[src/rtl/operators1_pkg.sv]
// -----------------------------------------------------------------------------
// operators1_pkg
//   Shared types and defaults for the parameterised channel multiplexer /
//   arbiter (mux_arb_param) and its grant sub-module (rr_arbiter).
//
//   mux_mode_t        : arbitration mode, MUX_SEL (direct select) or MUX_RR
//                       (round-robin search starting at the stored pointer).
//   MUX_DEF_WIDTH     : default data width per channel.
//   MUX_DEF_CHANNELS  : default number of input channels.
// -----------------------------------------------------------------------------
package operators1_pkg;

    typedef enum logic {
        MUX_SEL = 1'b0,
        MUX_RR  = 1'b1
    } mux_mode_t;

    localparam int MUX_DEF_WIDTH    = 8;
    localparam int MUX_DEF_CHANNELS = 4;

endpackage

[src/rtl/mux_arb_param_rr_arbiter.sv]
// -----------------------------------------------------------------------------
// rr_arbiter
//   Purely combinational grant search. Looks at i_ptr, i_ptr+1, ... wrapping
//   modulo CHANNELS and grants the first requesting channel.
//
//   Ports
//     i_req    [CHANNELS]  request vector
//     i_ptr    [SEL_W]     first index to examine (must be < CHANNELS)
//     o_grant  [CHANNELS]  one-hot grant, zero when nothing requests
//     o_idx    [SEL_W]     index of granted channel (0 when o_found is low)
//     o_found              a grant was made
// -----------------------------------------------------------------------------
module rr_arbiter
    import operators1_pkg::*;
#(
    parameter int CHANNELS = MUX_DEF_CHANNELS,
    parameter int SEL_W    = $clog2(CHANNELS)
) (
    input  logic [CHANNELS-1:0] i_req,
    input  logic [SEL_W-1:0]    i_ptr,
    output logic [CHANNELS-1:0] o_grant,
    output logic [SEL_W-1:0]    o_idx,
    output logic                o_found
);

    // Rotated search: candidate c walks from the pointer upward and wraps
    // with a single subtraction, which is enough because i_ptr < CHANNELS.
    always_comb begin
        int c;
        c       = 0;
        o_grant = '0;
        o_idx   = '0;
        o_found = 1'b0;
        for (int k = 0; k < CHANNELS; k++) begin
            c = int'(i_ptr) + k;
            if (c >= CHANNELS) begin
                c = c - CHANNELS;
            end
            if (!o_found && i_req[c]) begin
                o_found    = 1'b1;
                o_idx      = SEL_W'(c);
                o_grant[c] = 1'b1;
            end
        end
    end

endmodule

[src/rtl/mux_arb_param.sv]
// -----------------------------------------------------------------------------
// mux_arb_param
//   Selects one of CHANNELS valid/ready input streams into a single registered
//   output beat. In MUX_SEL the channel is chosen by sel; in MUX_RR a rotating
//   pointer gives round-robin fairness. One output register, one-cycle latency,
//   full throughput while out_ready stays high.
//
//   Ports
//     clk        single clock, rising edge
//     rst_n      asynchronous active-low reset
//     mode       mux_mode_t arbitration mode
//     sel        channel index used in MUX_SEL
//     in_data    CHANNELS x WIDTH channel data
//     in_valid   per-channel valid
//     in_ready   per-channel accept (one-hot or zero)
//     out_data   registered selected data
//     out_ch     index of the channel that supplied out_data
//     out_valid  out_data / out_ch hold a beat
//     out_ready  downstream accepts the held beat
// -----------------------------------------------------------------------------
module mux_arb_param
    import operators1_pkg::*;
#(
    parameter int WIDTH    = MUX_DEF_WIDTH,
    parameter int CHANNELS = MUX_DEF_CHANNELS,
    parameter int SEL_W    = $clog2(CHANNELS)
) (
    input  logic                clk,
    input  logic                rst_n,
    input  mux_mode_t           mode,
    input  logic [SEL_W-1:0]    sel,
    input  logic [WIDTH-1:0]    in_data [CHANNELS],
    input  logic [CHANNELS-1:0] in_valid,
    output logic [CHANNELS-1:0] in_ready,
    output logic [WIDTH-1:0]    out_data,
    output logic [SEL_W-1:0]    out_ch,
    output logic                out_valid,
    input  logic                out_ready
);

    if (CHANNELS < 2 || CHANNELS > 16) begin : g_bad_channels
        $error("mux_arb_param: CHANNELS must be in 2..16");
    end

    logic [WIDTH-1:0]    r_out_data;
    logic [SEL_W-1:0]    r_out_ch;
    logic                r_out_valid;
    logic [SEL_W-1:0]    r_ptr;

    logic                w_acc;
    logic [CHANNELS-1:0] w_req;
    logic [CHANNELS-1:0] w_grant;
    logic [SEL_W-1:0]    w_idx;
    logic                w_found;
    logic [SEL_W-1:0]    w_ptr_next;

    // The output register can take a new beat when empty or being drained.
    assign w_acc = !r_out_valid || out_ready;

    // In MUX_SEL only the selected channel may request, so the shared
    // rotating search degenerates to "is sel valid". An out-of-range sel
    // matches no channel and therefore yields no grant.
    always_comb begin
        w_req = '0;
        if (mode == MUX_RR) begin
            w_req = in_valid;
        end else begin
            for (int i = 0; i < CHANNELS; i++) begin
                if (int'(sel) == i) begin
                    w_req[i] = in_valid[i];
                end
            end
        end
    end

    rr_arbiter #(
        .CHANNELS (CHANNELS),
        .SEL_W    (SEL_W)
    ) u_rr_arbiter (
        .i_req   (w_req),
        .i_ptr   (r_ptr),
        .o_grant (w_grant),
        .o_idx   (w_idx),
        .o_found (w_found)
    );

    // Gated by rst_n so that no accept leaks out while reset is held, even
    // though the emptied output register would otherwise look acceptable.
    assign in_ready = (rst_n && w_acc) ? w_grant : '0;

    assign w_ptr_next = (int'(w_idx) == CHANNELS - 1) ? '0 : w_idx + SEL_W'(1);

    always_ff @(posedge clk or negedge rst_n) begin
        if (!rst_n) begin
            r_out_data  <= '0;
            r_out_ch    <= '0;
            r_out_valid <= 1'b0;
            r_ptr       <= '0;
        end else begin
            if (w_acc) begin
                r_out_valid <= w_found;
                if (w_found) begin
                    r_out_data <= in_data[w_idx];
                    r_out_ch   <= w_idx;
                end
            end
            // Only an accepted round-robin grant advances fairness state;
            // direct selections leave the rotation where it was.
            if (w_acc && w_found && mode == MUX_RR) begin
                r_ptr <= w_ptr_next;
            end
        end
    end

    assign out_data  = r_out_data;
    assign out_ch    = r_out_ch;
    assign out_valid = r_out_valid;

endmodule
[config.mk]
export PLATFORM = ihp-sg13g2
export DESIGN_NAME = mux_arb_param
export DESIGN_NICKNAME = d
export VERILOG_FILES = /design/src/rtl/operators1_pkg.sv /design/src/rtl/mux_arb_param_rr_arbiter.sv /design/src/rtl/mux_arb_param.sv
export SDC_FILE = /design/constraint.sdc
export NUM_CORES = 1
export LEC_CHECK = 0
export BUFFER_PORTS_ARGS = -buffer_cell sg13g2_buf_2
export CORE_MARGIN = 25
export CORE_UTILIZATION = 35
export CTS_BUF_LIST = sg13g2_buf_8
export CTS_CLUSTER_SIZE = 4
export DETAILED_ROUTE_END_ITERATION = 6
export SYNTH_ARGS = -nofsm -noshare
export SYNTH_HDL_FRONTEND = slang
export SYNTH_SLANG_ARGS = --single-unit
[constraint.sdc]
create_clock -name clk -period 2.4 [get_ports clk]
set_clock_uncertainty 0.1 [all_clocks]
set_input_delay 0.24 -clock clk [delete_from_list [all_inputs] [get_ports clk]]
set_output_delay 0.24 -clock clk [all_outputs]
set_load 0.03 [all_outputs]
==> impl_metrics.toml, run 1 <==
[timing]
worst_slew_pin_slew_ns = 0.396
period_share_pct = 84.6
hold_viol = 0
clock.fmax_ghz = 0.493
final.setup.tns_ns = 0
drv_slew = 0
finalCriticalPeriod_ns = 2.03
setup_violations = 0
drv_fanout = 0
rsz0062_at_grt = "false"
maxSlewHeadroom_pct = 84.2

[worst_setup_path]
r2r_start = "r_ptr[0]"
crit_required_ns = 2.06
crit_path_end_kind = "output port"
cp.arrival_ns = 1.69
worstSetupPathType = "flop to output port"
crit_family = "compound AO/OA/AOI/OAI gates"
timing.critical_path.buf_inv = 1
path_cells = "mux2_1 > a221oi_1 > nor2_1 > a22oi_1 > and2_1 > nor4_1 > buf_2"
cp-startpoint = "r_ptr[0]"
path_max_fanout = 8
critPathMaxStageDelay_ns = 0.34
worst_path_max_delay_cell = "a221oi_1"
critPathLaunchType = "flop"

[synthesis]
synth_fp_nets = 241
syn_area_per_cell_um2 = 12.2
yosys_warnings = 1
synth_area_um2 = 2420
synth_cell_types = 28
ys.flop_type = "dfrbpq_1"
netlist_instances = 199
ys_ff_latch = 13
yosysSeqAreaShare_pct = 26.3

[drt]
vias_per_cell = 5.90
drtIter0Drc = 75
num_vias = 1540
wire_per_inst_um = 25.3
ant_nets = 0
wirelength_um = 6590
drt-pass1-iter-count = 4
route.detailed.drc = 0

[floorplanning]
die_w_um = 133
die_h_um = 133
die_area_um2 = 17700
taps = 0
std_cell_rows = 21
ios = 57
core_um2 = 6550
initial_core_util_pct = 37.0

[clock_tree]
clockBufferDepth = 2
cts.sinks = 13
cts_resized = 0
cts_hold_buf = 0
cts_tree = "done"
cts_setup_buffers = 0
clkLatencyLatePin_ns = 0.13
clk_pin_slew_ns = 0.03
htree_levels = 1
tritoncts.num_buffers = 3
clock-root-buffer = "buf_8"

[power]
clock_power_share_pct = 12.1
p_seq_share_pct = 36.8
power_switching_mw = 0.509
p_leak_nw = 231
internal-power_mw = 0.761
p_comb_share_pct = 51.1
p_sw_share_pct = 40.1
p_per_area_nw_per_um2 = 435
irDropWorstVdd_v = 0.00371
power_mw = 1.27

[run]
max_cap_viol_count = 0

[finish]
stdcell_area_um2 = 2920
drive_gt1_share_pct = 23.8
fillCellCount = 465
num_antenna_cells = 0
final_nets = 304
final_cell_mix = "buf_2 (56), o21ai_1 (25), inv_1 (23), a21oi_1 (23)"
final_common_cell = "buf_2"
syn_to_final_growth_pct = 20.6

[grt]
overflow = 0
grt_usage_pct = 4.99
grt_pass1_wl_um = 9990
grt_pass1_vias = 1595
grt.busiest_layer = "Metal2"
use_metal4_pct = 0
use_metal2_pct = 11.7
use_metal3_pct = 8.57
grt_max_degree = 9
antenna_found_initial = 0

[placement]
placed_area_um2 = 2850
dpl.hpwl_um = 5550
gp_congestion = 0.535
io_buffers = 56

[worst_hold_path]
hold_start = "out_ch[0]"
hp-class = "flop to flop"

[outcome]
outcome = "finished clean"
-- worst min-delay path, stage by stage, from the launching register on --
cell and delay (ns):
dfrbpq_1 0.18, nand2_1 0.04, o21ai_1 0.04
-- cell usage after synthesis, types with 2 or more instances --
library cell	n	share of area (%)
and3_1	15	7.9
a221oi_1	7	4.2
a21o_1	5	2.6
nor2_1	15	4.5
nand4_1	2	0.90
o21ai_1	25	9.4
inv_1	22	4.9
a21oi_1	23	8.6
nand2b_1	5	1.9
buf_8	4	3.9
nor2b_1	4	1.5
buf_1	4	1.2
dfrbpq_1	13	26
buf_2	3	1.1
a21oi_2	2	1.2
and2_1	7	2.6
a22oi_1	4	1.8
nand2_1	17	5.1
buf_4	4	2.4
nand3_1	10	3.7
-- layout make-up --
class | instances | area [um2] | share of cell area, %
multi-input cells | 149 | 1460 | 49.9
flip-flops and latches | 13 | 637 | 21.8
repair buffers | 73 | 631 | 21.6
inverters | 22 | 120 | 4.10
clock buffers | 3 | 70.8 | 2.42
clock inverters | 1 | 5.44 | 0.186
-- sequential cells by signal, summed over array words and instances (netlist names) --
| signal | flops |
|---|---|
| out_ch | 2 |
| out_valid | 1 |
| out_data | 8 |
| r_ptr | 2 |
-- power by group through the flow --
stage / registers (mW) / clock network [mW] / logic (mW)
after floorplan: 0.528 / 0 / 0.437
after global placement: 0.469 / 0 / 0.644
after detailed placement: 0.472 / 0 / 0.648
after CTS: 0.469 / 0.155 / 0.650
after global routing: 0.478 / 0.163 / 0.721
final: 0.467 / 0.154 / 0.649
-- final timing paths --
path | slack [ns] | cells after the start | end
worst max-delay path | 0.37 | 7 | in_ready[3]
worst min-delay path | 0.19 | 2 | out_ch[0]
worst max register to register | 0.42 | 8 | out_data[2]
worst min register to register | 0.19 | 2 | out_ch[0]
max in group asynchronous | 1.66 | 2 | out_data[1]
min in group asynchronous | 0.25 | 1 | r_ptr[1]
-- stage by stage --
stage	setup slack, ns	hold slack [ns]	instances	util (%)
CTS	0.367	0.194	261	44.6
detailed placement	0.443	0.185	257	43.4
global placement	0.424	0.175	257	43.4
floorplan	0.694	0.237	199	-
global route	0.138	0.206	261	44.6
finish	0.370	0.185	261	44.6
-- routing by layer --
metal	routed length [um]	vias up
Metal5	0	-
Metal3	3130	26
Metal4	95	0
Metal1	-	824
Metal2	3360	690
-- cell families (layout without fill, tap and decap cells) --
group / count (synthesis) / after routing / synth area share (%)
simple gates: 81 / 81 / 31.1
flops: 13 / 13 / 26.3
compound gates: 66 / 66 / 27.8
xor+xnor: 1 / 1 / 0.599
mux: 1 / 1 / 0.749
buf+inv: 37 / 99 / 13.5
Note: power is estimated with default switching activity, not from simulation.
==> run 2, diff against run 1 <==
Clock period 2.4 ns to 1.9 ns, I/O delays scaled along.
==> impl_metrics.toml, run 2 (synthesis gave the netlist of run 1 again) <==
[drt]
drt-pass1-iter-count = 4
route.detailed.drc = 0
wire_per_inst_um = 23.8
ant_nets = 0
num_vias = 1598
drtIter0Drc = 139
wirelength_um = 6600
vias_per_cell = 5.77

[timing]
maxSlewHeadroom_pct = 85.8
period_share_pct = 94.2
clock.fmax_ghz = 0.559
finalCriticalPeriod_ns = 1.79
drv_slew = 0
drv_fanout = 0
setup_ws_ns = 0.111
hold_viol = 0
final.setup.tns_ns = 0
setup_violations = 0
worst_slew_pin_slew_ns = 0.357

[finish]
largest_register_ffs = 8
final_nets = 320
final_common_cell = "buf_2"
num_antenna_cells = 0
syn_to_final_growth_pct = 26.7
final_cell_mix = "buf_2 (65), o21ai_1 (25), inv_1 (23), a21oi_1 (23), buf_1 (23)"
drive_gt1_share_pct = 26.0
fillCellCount = 436
final_util_pct = 46.9
regArea_um2 = 637
multi_input_area_um2 = 1460

[power]
power_mw = 1.66
p_per_area_nw_per_um2 = 541
irDropWorstVdd_v = 0.00572
p_leak_nw = 229

[grt]
use_metal3_pct = 8.03
grt_pass1_vias = 1593
use_metal4_pct = 0
grt.busiest_layer = "Metal2"
grt_pass1_wl_um = 9960
overflow = 0
use_metal2_pct = 12.4
grt_max_degree = 9
grt_usage_pct = 4.99
antenna_found_initial = 0

[placement]
dpl.hpwl_um = 5410
gp_congestion = 0.537
io_buffers = 56
place_ws_ns = 0.104

[worst_setup_path]
path_max_fanout = 6
crit_path_end_kind = "output port"
critPathLaunchType = "flop"
worstSetupPathType = "flop to output port"
cp.arrival_ns = 1.50
crit_required_ns = 1.61

[outcome]
outcome = "finished clean"

[clock_tree]
clkLatencyLatePin_ns = 0.13
cts_tree = "done"
clock-root-buffer = "buf_8"
clk_pin_slew_ns = 0.03
tritoncts.num_buffers = 3
htree_levels = 1
clockBufferDepth = 2
cts.sinks = 13

[floorplanning]
taps = 0
die_area_um2 = 17700
die_h_um = 133
die_w_um = 133
initial_core_util_pct = 37.0
ios = 57
core_um2 = 6550
std_cell_rows = 21

[run]
max_cap_viol_count = 0

[worst_hold_path]
hp-class = "primary input to flop"
==> run 2: report_power, final <==
group	total [mW]	internal [mW]	switching, mW
Sequential	0.587	0.539	0.0484
Combinational	0.885	0.357	0.528
Clock	0.189	0.118	0.0703
==> run 2: worst max-delay path, stage by stage, from the launching register on <==
cell	delay [ns]
dfrbpq_1	0.21
buf_2	0.11
and2_1	0.08
a22oi_1	0.22
buf_1	0.14
a21o_1	0.11
a22oi_1	0.09
and2_1	0.12
nor4_1	0.13
buf_2	0.16
==> run 2: metal layers <==
layer | wire (um) | share of wire (%) | vias up
Metal1 | - | - | 853
Metal5 | 0 | 0 | -
Metal4 | 202 | 3.1 | 0
Metal3 | 3070 | 47 | 48
Metal2 | 3320 | 50 | 697
==> run 2: cell type report <==
cell class | count | share of cell area, %
flip-flops and latches | 13 | 20.7
multi-input cells | 149 | 47.5
clock inverters | 1 | 0.177
repair buffers | 89 | 25.4
inverters | 22 | 3.90
clock buffers | 3 | 2.30
==> run 2: per-stage QoR <==
step	hold WS (ns)	area (um2)	instances
after floorplan	0.187	2420	199
after global placement	0.176	2920	264
after detailed placement	0.181	2920	264
after CTS	0.177	3000	268
after global routing	0.200	3070	277
final	0.181	3070	277
==> run 2: repair_timing <==
action | in CTS | in global routing
setup buffers | 0 | 9
gates resized for setup | 0 | 2
endpoints found under the setup margin | 0 | 12
hold buffers | 0 | 0
==> run 2: worst paths after layout <==
kind,start,end,slack (ns),depth (start not counted)
max,r_ptr[0],in_ready[3],0.11,9
min,out_ready,out_valid,0.18,3
max reg2reg,r_ptr[0],out_data[2],0.12,12
min reg2reg,out_ch[0],out_ch[0],0.19,2
max in group asynchronous,rst_n,out_ch[1],1.05,3
min in group asynchronous,rst_n,out_data[3],0.40,2
